[src/rtl/mem_access_pkg.sv]
// Shared types and constants for the memory-stage access controller.
package mem_access_pkg;

   typedef enum logic {
      IDLE = 1'b0,
      WAIT = 1'b1
   } mau_state_e;

   localparam logic [31:0] BUBBLE_DATA     = 32'h0;
   localparam int          TIMEOUT_DEFAULT = 255;

endpackage

[src/rtl/mem_timeout_cnt.sv]
// Counts WAIT cycles without an acknowledge; hit flags the last allowed cycle.
module mem_timeout_cnt
   import mem_access_pkg::*;
#(
   parameter int TIMEOUT = TIMEOUT_DEFAULT
) (
   input  logic clk_i,
   input  logic rst_i,
   input  logic clear,
   input  logic en,
   output logic hit
);

   localparam int            CW   = $clog2(TIMEOUT + 1);
   localparam logic [CW-1:0] LAST = CW'(TIMEOUT - 1);

   logic [CW-1:0] cnt_q;
   logic [CW-1:0] cnt_d;

   always_comb begin
      cnt_d = cnt_q;
      if (clear) begin
         cnt_d = '0;
      end else if (en) begin
         cnt_d = cnt_q + CW'(1);
      end
   end

   always_ff @(posedge clk_i) begin
      if (rst_i) begin
         cnt_q <= '0;
      end else begin
         cnt_q <= cnt_d;
      end
   end

   assign hit = (cnt_q == LAST);

endmodule

[src/rtl/mem_access_unit.sv]
// Memory-stage controller: issues loads/stores over a req/ack port, stalls the
// front of the pipeline while waiting, and drives the MEM/WB register.
module mem_access_unit
   import mem_access_pkg::*;
#(
   parameter int TIMEOUT = TIMEOUT_DEFAULT
) (
   input  logic        clk_i,
   input  logic        rst_i,
   input  logic [31:0] ALUres_i,
   input  logic [31:0] RS2data_i,
   input  logic [4:0]  RDaddr_i,
   input  logic        RegWrite_i,
   input  logic        MemtoReg_i,
   input  logic        MemRead_i,
   input  logic        MemWrite_i,
   output logic        mem_req_o,
   output logic        mem_we_o,
   output logic [31:0] mem_addr_o,
   output logic [31:0] mem_wdata_o,
   input  logic        mem_ack_i,
   input  logic [31:0] mem_rdata_i,
   output logic        stall_o,
   output logic [31:0] ALUres_o,
   output logic [31:0] MEMdata_o,
   output logic [4:0]  RDaddr_o,
   output logic        RegWrite_o,
   output logic        MemtoReg_o,
   output logic        error_o
);

   mau_state_e  state_q, state_d;
   logic [31:0] addr_q, addr_d;
   logic [31:0] wdata_q, wdata_d;
   logic        we_q, we_d;

   logic [31:0] alu_res_q, alu_res_d;
   logic [31:0] mem_data_q, mem_data_d;
   logic [4:0]  rd_addr_q, rd_addr_d;
   logic        reg_write_q, reg_write_d;
   logic        mem_to_reg_q, mem_to_reg_d;
   logic        error_q, error_d;

   logic access;
   logic cnt_clear;
   logic cnt_en;
   logic cnt_hit;
   logic timeout_hit;
   logic stall;

   assign access = MemRead_i | MemWrite_i;

   mem_timeout_cnt #(
      .TIMEOUT (TIMEOUT)
   ) u_timeout_cnt (
      .clk_i (clk_i),
      .rst_i (rst_i),
      .clear (cnt_clear),
      .en    (cnt_en),
      .hit   (cnt_hit)
   );

   always_comb begin
      state_d      = state_q;
      addr_d       = addr_q;
      wdata_d      = wdata_q;
      we_d         = we_q;
      alu_res_d    = BUBBLE_DATA;
      mem_data_d   = BUBBLE_DATA;
      rd_addr_d    = '0;
      reg_write_d  = 1'b0;
      mem_to_reg_d = 1'b0;
      error_d      = error_q;
      stall        = 1'b0;
      cnt_clear    = 1'b0;
      cnt_en       = 1'b0;
      timeout_hit  = 1'b0;

      case (state_q)
         IDLE: begin
            if (access) begin
               // A store wins when both control bits are set.
               stall     = 1'b1;
               addr_d    = ALUres_i;
               wdata_d   = RS2data_i;
               we_d      = MemWrite_i;
               cnt_clear = 1'b1;
               state_d   = WAIT;
            end else begin
               alu_res_d    = ALUres_i;
               rd_addr_d    = RDaddr_i;
               reg_write_d  = RegWrite_i;
               mem_to_reg_d = MemtoReg_i;
            end
         end
         WAIT: begin
            timeout_hit = cnt_hit & ~mem_ack_i;
            stall       = ~mem_ack_i & ~timeout_hit;
            cnt_en      = ~mem_ack_i;
            if (mem_ack_i || timeout_hit) begin
               // EX/MEM is still frozen here, so its fields describe this access.
               alu_res_d    = ALUres_i;
               rd_addr_d    = RDaddr_i;
               reg_write_d  = RegWrite_i & ~timeout_hit;
               mem_to_reg_d = MemtoReg_i;
               mem_data_d   = (mem_ack_i && !we_q) ? mem_rdata_i : BUBBLE_DATA;
               if (timeout_hit) begin
                  error_d = 1'b1;
               end
               state_d = IDLE;
            end
         end
         default: begin
            state_d = IDLE;
         end
      endcase
   end

   always_ff @(posedge clk_i) begin
      if (rst_i) begin
         state_q      <= IDLE;
         addr_q       <= '0;
         wdata_q      <= '0;
         we_q         <= 1'b0;
         alu_res_q    <= '0;
         mem_data_q   <= '0;
         rd_addr_q    <= '0;
         reg_write_q  <= 1'b0;
         mem_to_reg_q <= 1'b0;
         error_q      <= 1'b0;
      end else begin
         state_q      <= state_d;
         addr_q       <= addr_d;
         wdata_q      <= wdata_d;
         we_q         <= we_d;
         alu_res_q    <= alu_res_d;
         mem_data_q   <= mem_data_d;
         rd_addr_q    <= rd_addr_d;
         reg_write_q  <= reg_write_d;
         mem_to_reg_q <= mem_to_reg_d;
         error_q      <= error_d;
      end
   end

   assign mem_req_o   = (state_q == WAIT);
   assign mem_we_o    = mem_req_o & we_q;
   assign mem_addr_o  = mem_req_o ? addr_q : 32'h0;
   assign mem_wdata_o = mem_req_o ? wdata_q : 32'h0;
   assign stall_o     = stall;

   assign ALUres_o   = alu_res_q;
   assign MEMdata_o  = mem_data_q;
   assign RDaddr_o   = rd_addr_q;
   assign RegWrite_o = reg_write_q;
   assign MemtoReg_o = mem_to_reg_q;
   assign error_o    = error_q;

endmodule
[config.mk]
export PLATFORM = ihp-sg13g2
export DESIGN_NAME = mem_access_unit
export DESIGN_NICKNAME = d
export VERILOG_FILES = /design/src/rtl/mem_access_pkg.sv /design/src/rtl/mem_timeout_cnt.sv /design/src/rtl/mem_access_unit.sv
export SDC_FILE = /design/constraint.sdc
export NUM_CORES = 1
export LEC_CHECK = 0
export BUFFER_PORTS_ARGS = -buffer_cell sg13g2_buf_2
export CAP_MARGIN = 10
export CORE_ASPECT_RATIO = 1.75
export CORE_MARGIN = 20
export CORE_UTILIZATION = 53
export DETAILED_ROUTE_END_ITERATION = 10
export PLACE_DENSITY_LB_ADDON = 0.08
export SLEW_MARGIN = 0
export SYNTH_ARGS = -nofsm -noshare
export SYNTH_HDL_FRONTEND = slang
export SYNTH_SLANG_ARGS = --single-unit
[constraint.sdc]
create_clock -name clk_i -period 2.6 [get_ports clk_i]
set_input_delay 0.26 -clock clk_i [delete_from_list [all_inputs] [get_ports clk_i]]
set_output_delay 0.26 -clock clk_i [all_outputs]
set_load 0.03 [all_outputs]
==> results of run 1 <==
[how the worst min path moves through the flow]
stage               slack (ns)                       end  depth (start not counted)                startpoint
detailed placement        0.29   addr_q[13]$_SDFFE_PP0P_                          2   addr_q[13]$_SDFFE_PP0P_
floorplan                 0.28    addr_q[0]$_SDFFE_PP0P_                          2    addr_q[0]$_SDFFE_PP0P_
global route              0.02  MEMdata_o[21]$_SDFF_PP0_                          2           mem_rdata_i[21]
global placement          0.28  wdata_q[20]$_SDFFE_PP0P_                          2  wdata_q[20]$_SDFFE_PP0P_
CTS                       0.02  MEMdata_o[30]$_SDFF_PP0_                          2           mem_rdata_i[30]
finish                    0.05     MemtoReg_o$_SDFF_PP0_                          2                MemtoReg_i
[cell usage after synthesis]
library cell,count,area [sq um]
a21oi_1,67,608
nor2b_2,1,12.7
xnor2_1,6,87.1
nor2b_1,1,9.07
buf_1,30,218
nand2_1,135,980
and2_1,135,1220
or3_1,1,12.7
xor2_1,1,14.5
tiehi,1,7.26
inv_1,5,27.2
o21ai_1,3,27.2
a21oi_2,1,14.5
dfrbpq_1,146,7150
nand3b_1,1,12.7
nor2_1,10,72.6
and4_1,1,14.5
or4_1,1,14.5
nor4_1,2,21.8
nand4_1,1,10.9
or2_1,1,9.07
nand3_1,1,9.07
buf_2,8,72.6
nor3_1,3,27.2
buf_8,3,70.8
[power breakdown]
group	internal [mW]	switching (mW)	total [mW]
combinational	0.149	0.262	0.412
sequential	3.18	0.0307	3.21
clock	1.84	0.787	2.62
total	5.17	1.08	6.25
[cells by family (layout without fill, tap and decap cells)]
logic type | after synthesis | in the layout | synth area share, %
simple gates | 294 | 294 | 22.7
flops | 146 | 146 | 66.7
compound gates | 71 | 71 | 6.05
buf+inv | 46 | 365 | 3.62
xor+xnor | 7 | 7 | 0.947
other cells | 1 | 146 | 0.0676
[final cells by class]
type / count / area [sq um] / share of cell area (%)
inverters: 5 / 27.2 / 0.174
clock inverters: 14 / 76.2 / 0.488
clock buffers: 49 / 1500 / 9.64
tie cells: 146 / 1060 / 6.79
multi-input cells: 372 / 3180 / 20.4
flip-flops and latches: 146 / 7150 / 45.8
repair buffers: 297 / 2600 / 16.7
[state kept, by name, indices dropped and copies added (netlist names)]
register             flops
MEMdata_o               32
mem_req_o                1
RDaddr_o                 5
wdata_q                 32
MemtoReg_o               1
error_o                  1
we_q                     1
u_timeout_cnt.cnt_q      8
addr_q                  32
ALUres_o                32
RegWrite_o               1
[layer usage]
metal / GRT usage, % / vias to the layer above
Metal5: 0 / -
Metal4: 0.400 / 0
Metal3: 15.7 / 102
Metal2: 28.3 / 2246
Metal1: - / 2664
[per-stage QoR]
stage	hold WS (ns)	total power [mW]
after global routing	0.0160	6.43
after global placement	0.285	3.62
after detailed placement	0.290	3.64
final	0.0453	6.25
after floorplan	0.277	3.46
after CTS	0.0221	6.26
==> metrics.md, run 1 <==
| Metric | Value |
|---|---|
| PortBufs | `246` |
| Number of well taps | `0` |
| Place WS | `1.01 ns` |
| Worst Path Required | `approximately 2.3 ns` |
| R2r worst-path depth | `7` |
| Syn Area/Cell | `about 19 sq um` |
| Setup crit end | `mem_wdata_o[4]` |
| Final min period | `between 1.5 and 2 ns` |
| Maxcap violations | `0` |
| Status | `finished, violations left` |
| Worst setup path start | `mem_req_o$_SDFF_PP0_` |
| Post-Synthesis Cells | `~570` |
| CTS Buf Count | `just under 50` |
| Cells after DPL | `966` |
| Least-Margin Pin Slew | `0.269 ns` |
| Largest net degree at the start of global routing | `17` |
| Nets@finish | `1125` |
| RSZ-0062 raised after global routing | `no` |
| P per Cell Area | `around 400 mW/mm^2` |
| Slew Viols, Final | `0` |
| Final instance area | `0.0156 sq mm` |
| GP Congestion | `0.623` |
| Skew final | `0.00679 ns` |
| Crit Path Class | `flip-flop to primary output` |
| Worst reg2reg path endpoint | `ALUres_o[24]$_SDFF_PP0_` |
| Metal3 Routed Length | `11400 um` |
| First-pass GRT wire length | `just under 40000 um` |
| H-Tree Depth | `5` |
| Die W | `roughly 150 um` |
| Stages on worst setup path | `7` |
| Fillers | `around 840` |
| Antenna Nets Post-Route | `0` |
| Via count | `between 5000 and 6000` |
| Fin Setup TNS | `0 ns` |
| Dpl hpwl | `between 20000 and 25000 um` |
| Core box area | `0.0198 sq mm` |
| Starting Density | `54.1%` |
| Reg-to-reg startpoint | `u_timeout_cnt.cnt_q[2]$_SDFFE_PP0P_` |
| CTS tree | `done` |
| Hold Crit Class | `input port to flip-flop` |
| Critical-path cell list | `buf_1 > buf_1 > buf_1 > buf_1 > buf_1 > and2_1 > buf_2` |
| Pre-antenna DRT Iters | `5` |
| Clock sink count | `146` |
| Sum of routed wire segments on Metal2 | `around 14000 um` |
| Area growth syn-to-layout | `45.4%` |
| Worst-Skew Late Latency | `0.36 ns` |
| Worst reg-to-reg setup slack | `between 0.9 and 1 ns` |
| Vias in the first global route | `between 5000 and 6000` |
| Top Family by Delay on Critical Path | `buffers and inverters` |
| Final core occ | `about 79%` |
| Share of cells above drive strength 1 | `28.9%` |
| Max Clk Rate | `about 530 MHz` |
| Avg Vias per Cell | `slightly below 5` |
| Startpoint types | `flip-flop` |
| Die height | `approximately 230 um` |
| Diodes inserted | `0` |
| Root Buffer | `buf_8` |
| Initial antenna violation count | `0` |
| CP bufs+invs | `6` |
| Top sig layer | `Metal4` |
| Worst EP arrival | `roughly 1.6 ns` |
| 1st-iter DRT viols | `~250` |
| Clock Tree Buf Depth | `3` |
| Post-CTS Setup Repair Bufs | `0` |
| Post_cts resized | `0` |
| Final Hold Fails | `0` |
| Count of different cell masters after synthesis | `25` |
| Final wirelength | `between 20000 and 30000 um` |
| Most frequent cells in the layout | `246 x buf_2, 146 x dfrbpq_1, 146 x tiehi` |
| Drt drc | `0` |
| Leakage power | `377 nW` |
| Row count | `49` |
| Failing checks | `fanout limit` |
| DIE AREA | `around 0.034 sq mm` |
| # setup viols final | `0` |
| I/O pins | `about 250` |
| Final worst-path cycle share | `between 70% and 80%` |
| Post-CTS Hold Buffers | `0` |
| Total grt overflow | `0` |
| Commonest non-fill, non-tap cell in the layout | `buf_2` |
| Worst Slack Setup Final | `around 0.7 ns` |
| WL per Instance | `~26 um` |
| Dpl cell area | `approximately 0.014 sq mm` |
| Sequential fraction of the synthesis area | `66.7%` |
| Register bit total from synthesis | `~150` |
| Non-Filler Instances | `~1000` |
| Synthesis warning total | `1` |
| Slowest cell on crit path | `dfrbpq_1` |
| Gr usage total | `approximately 11%` |
| Critical path endpoint category | `primary output` |
| Max VDD drop | `approximately 4.6 mV` |
| Worst-path clk slew | `0.02 ns` |
| Metal4 wire len | `between 500 and 600 um` |
| Pins over their fanout limit | `1` |
| Relative slew slack | `roughly nine tenths` |
| Crit-path max cell delay | `between 0.2 and 0.25 ns` |
| CP max FO | `8` |
| CP most frequent cell | `buf_1` |
| Post-Syn Area | `0.0107 sq mm` |
Power figures use the tool's default switching activity.
==> run 2, diff against run 1 <==
Settings changed: CORE_UTILIZATION 53 to 50.
Clock period 2.6 ns to 1.9 ns, I/O delays scaled along.
==> run 2 against run 1 <==
The run still ends with fanout limit unresolved; cell count grew 10%; critical path type unchanged; design area grew 11%; critical path depth shrank 1; clock skew grew 0.0015 ns; sequential power grew 37%; clock power grew 39%; first-iteration DRC count grew 11%; die area grew 4.6%; sequential cell count is the same; critical endpoint is now mem_wdata_o[22]; sequential share of layout area shrank 4.4 points.
==> metrics.md, run 2 (same netlist as run 1, synthesis figures left out) <==
| Metric | Value |
|---|---|
| Root Buffer | `buf_8` |
| CTS Buf Count | `49 (unchanged)` |
| Status | `finished, violations left` |
| Final hold slack | `0.0129 ns (-0.0324 ns)` |
| Share of cells above drive strength 1 | `26.9% (-2.0 points)` |
| Logic pwr share | `8.2% (+1.6 points)` |
| Row count | `50 (+2.0%)` |
| Hold Crit Class | `input port to flip-flop` |
| Clock Tree Buf Depth | `3 (unchanged)` |
| Maxcap violations | `0 (unchanged)` |
| Non-Filler Instances | `1132 (+10%)` |
| Die W | `151 um (+2.2%)` |
| GP Congestion | `0.583 (-6.5%)` |
| Starting Density | `51.4% (-2.7 points)` |
| Pins over their fanout limit | `1 (unchanged)` |
| Critical path endpoint category | `primary output` |
| Internal power | `7.18 mW (+39%)` |
| Number of well taps | `0 (unchanged)` |
| PortBufs | `246 (unchanged)` |
| Max Clk Rate | `slightly above 600 MHz` |
| Metal3 Routed Length | `12900 um (+13%)` |
| Worst-path clk slew | `0.02 ns (about the same)` |
| Relative slew slack | `86.2% (-3.1 points)` |
| Die height | `234 um (+2.4%)` |
| Hold_sp | `RS2data_i[5]` |
| DIE AREA | `0.0352 sq mm (+4.6%)` |
| Final worst-path cycle share | `around 87%` |
| Nets@finish | `1228 (+9.2%)` |
| Clk pwr share | `41.6% (-0.4 points)` |
| Dpl hpwl | `21000 um (+2.0%)` |
| Gr usage total | `11.9% (+1.2 points)` |
| Post-CTS Setup Repair Bufs | `0 (unchanged)` |
| Initial antenna violation count | `0 (unchanged)` |
| Grt Metal2 use | `32.5% (+4.2 points)` |
| GRT Metal3 Usage | `16.6% (+0.90 points)` |
| 1st-iter DRT viols | `272 (+11%)` |
| Pre-antenna DRT Iters | `4 (-1)` |
| WL per Instance | `27.2 um (+6.0%)` |
| CP max FO | `8 (unchanged)` |
| Final wirelength | `30800 um (+17%)` |
| Leakage power | `395 nW (+4.8%)` |
| Clock sink count | `146 (unchanged)` |
| Worst EP arrival | `1.46 ns (-0.17 ns)` |
| Fin Setup TNS | `0 ns (unchanged)` |
| Sum of routed wire segments on Metal2 | `17000 um (+17%)` |
| Via count | `5656 (+13%)` |
| RSZ-0062 raised after global routing | `no` |
| Failing checks | `fanout limit` |
| Worst Path Required | `1.71 ns (-0.63 ns)` |
| Diodes inserted | `0 (unchanged)` |
| Crit Path Class | `flip-flop to primary output` |
| R2r worst-path depth | `6 (-1)` |
| Commonest non-fill, non-tap cell in the layout | `buf_2` |
| # setup viols final | `0 (unchanged)` |
| Largest net degree at the start of global routing | `17 (unchanged)` |
| Metal4 GRT Util | `0.141% (-0.26 points)` |
| Cells after DPL | `971 (+0.52%)` |
| Worst setup path start | `mem_req_o$_SDFF_PP0_` |
| H-Tree Depth | `5 (unchanged)` |
| Final Hold Fails | `0 (unchanged)` |
| Least-Margin Pin Slew | `0.347 ns (+0.0783 ns)` |
| Metal4 wire len | `925 um (+57%)` |
| P per Cell Area | `507 mW/mm^2 (+27%)` |
| Area growth syn-to-layout | `60.8%` |
| Flop pwr share | `50.2% (-1.2 points)` |
| Max VDD drop | `14.9 mV (+230%)` |
| Startpoint types | `flip-flop` |
| Sw Ratio | `17.9% (+0.58 points)` |
| Core box area | `0.0209 sq mm (+5.2%)` |
| Gr busiest metal | `Metal2` |
| Final min period | `~1.7 ns` |
| Min-Delay Path Depth | `3 (+1)` |
| NetSw | `1.56 mW (+45%)` |
| Fillers | `705 (-16%)` |
| Slew Viols, Final | `0 (unchanged)` |
| Multi-input gate area in the final layout | `0.00318 sq mm (unchanged)` |
| CTS tree | `done` |
| First-pass GRT wire length | `45600 um (+16%)` |
| Drt drc | `0 (unchanged)` |
| Reg-to-reg startpoint | `u_timeout_cnt.cnt_q[2]$_SDFFE_PP0P_` |
| Worst-Skew Late Latency | `0.36 ns (about the same)` |
| Skew final | `0.00826 ns (+0.00147 ns)` |
| Most frequent cells in the layout | `253 x buf_2, 146 x dfrbpq_1, 146 x tiehi` |
| I/O pins | `247 (unchanged)` |
| Vias in the first global route | `5832 (+11%)` |
| Total grt overflow | `0 (unchanged)` |
| Avg Vias per Cell | `5.00 (+2.6%)` |
| Register area | `0.00715 sq mm (unchanged)` |
| Antenna Nets Post-Route | `0 (unchanged)` |
run 2: changes by cell type in the layout (fill, tap and decap cells not counted), sizes merged:
cell,before,now
buf,346,351
dlygate4sd3,0,98
run 2: through the flow:
| step | cell area, sq um | setup slack (ns) | power [mW] | util (%) |
|---|---|---|---|---|
| floorplan | 11800 | 0.809 | 4.74 | - |
| global placement | 14100 | 0.591 | 4.97 | 67.4 |
| detailed placement | 14100 | 0.474 | 4.99 | 67.4 |
| CTS | 17200 | 0.228 | 8.70 | 82.5 |
| global route | 17300 | 0.143 | 8.99 | 82.7 |
| finish | 17300 | 0.248 | 8.75 | 82.7 |
run 2: critical path, stage by stage, from the launching register on:
cell and delay [ns]:
dfrbpq_1 0.22, buf_1 0.18, buf_1 0.15, buf_1 0.14, buf_1 0.17, and2_1 0.12
buf_2 0.12
run 2: cell type report:
class                   count  area share, %
clock buffers              49           8.72
clock inverters            14          0.442
multi-input cells         372           18.4
tie cells                 146           6.14
inverters                   5          0.158
flip-flops and latches    146           41.5
repair buffers            400           24.6
run 2: power groups by stage:
| stage | Combinational [mW] | Sequential, mW | Clock [mW] |
|---|---|---|---|
| 2_1_floorplan | 0.279 | 4.46 | 0 |
| 3_3_place_gp | 0.550 | 4.42 | 0 |
| 3_5_place_dp | 0.564 | 4.42 | 0 |
| 4_1_cts | 0.692 | 4.39 | 3.62 |
| 5_1_grt | 0.778 | 4.40 | 3.81 |
| 6_report | 0.715 | 4.39 | 3.64 |
run 2: path summary, 6_finish.rpt:
| path | to | slack [ns] |
|---|---|---|
| hold reg to reg | addr_q[28]$_SDFFE_PP0P_ | 0.30 |
| setup reg to reg | MemtoReg_o$_SDFF_PP0_ | 0.48 |
| hold / removal | wdata_q[5]$_SDFFE_PP0P_ | 0.01 |
| setup / recovery | mem_wdata_o[22] | 0.25 |
run 2: repair_timing:
action | CTS | global route
resized for setup | 0 | 0
hold buffers | 96 | 2
endpoints found under the hold margin | 110 | 2
run 2: per-layer routing:
layer,vias to the layer above,part of all wire (%)
Metal5,-,0
Metal4,0,3.0
Metal3,146,42
Metal2,2632,55
Metal1,2878,-
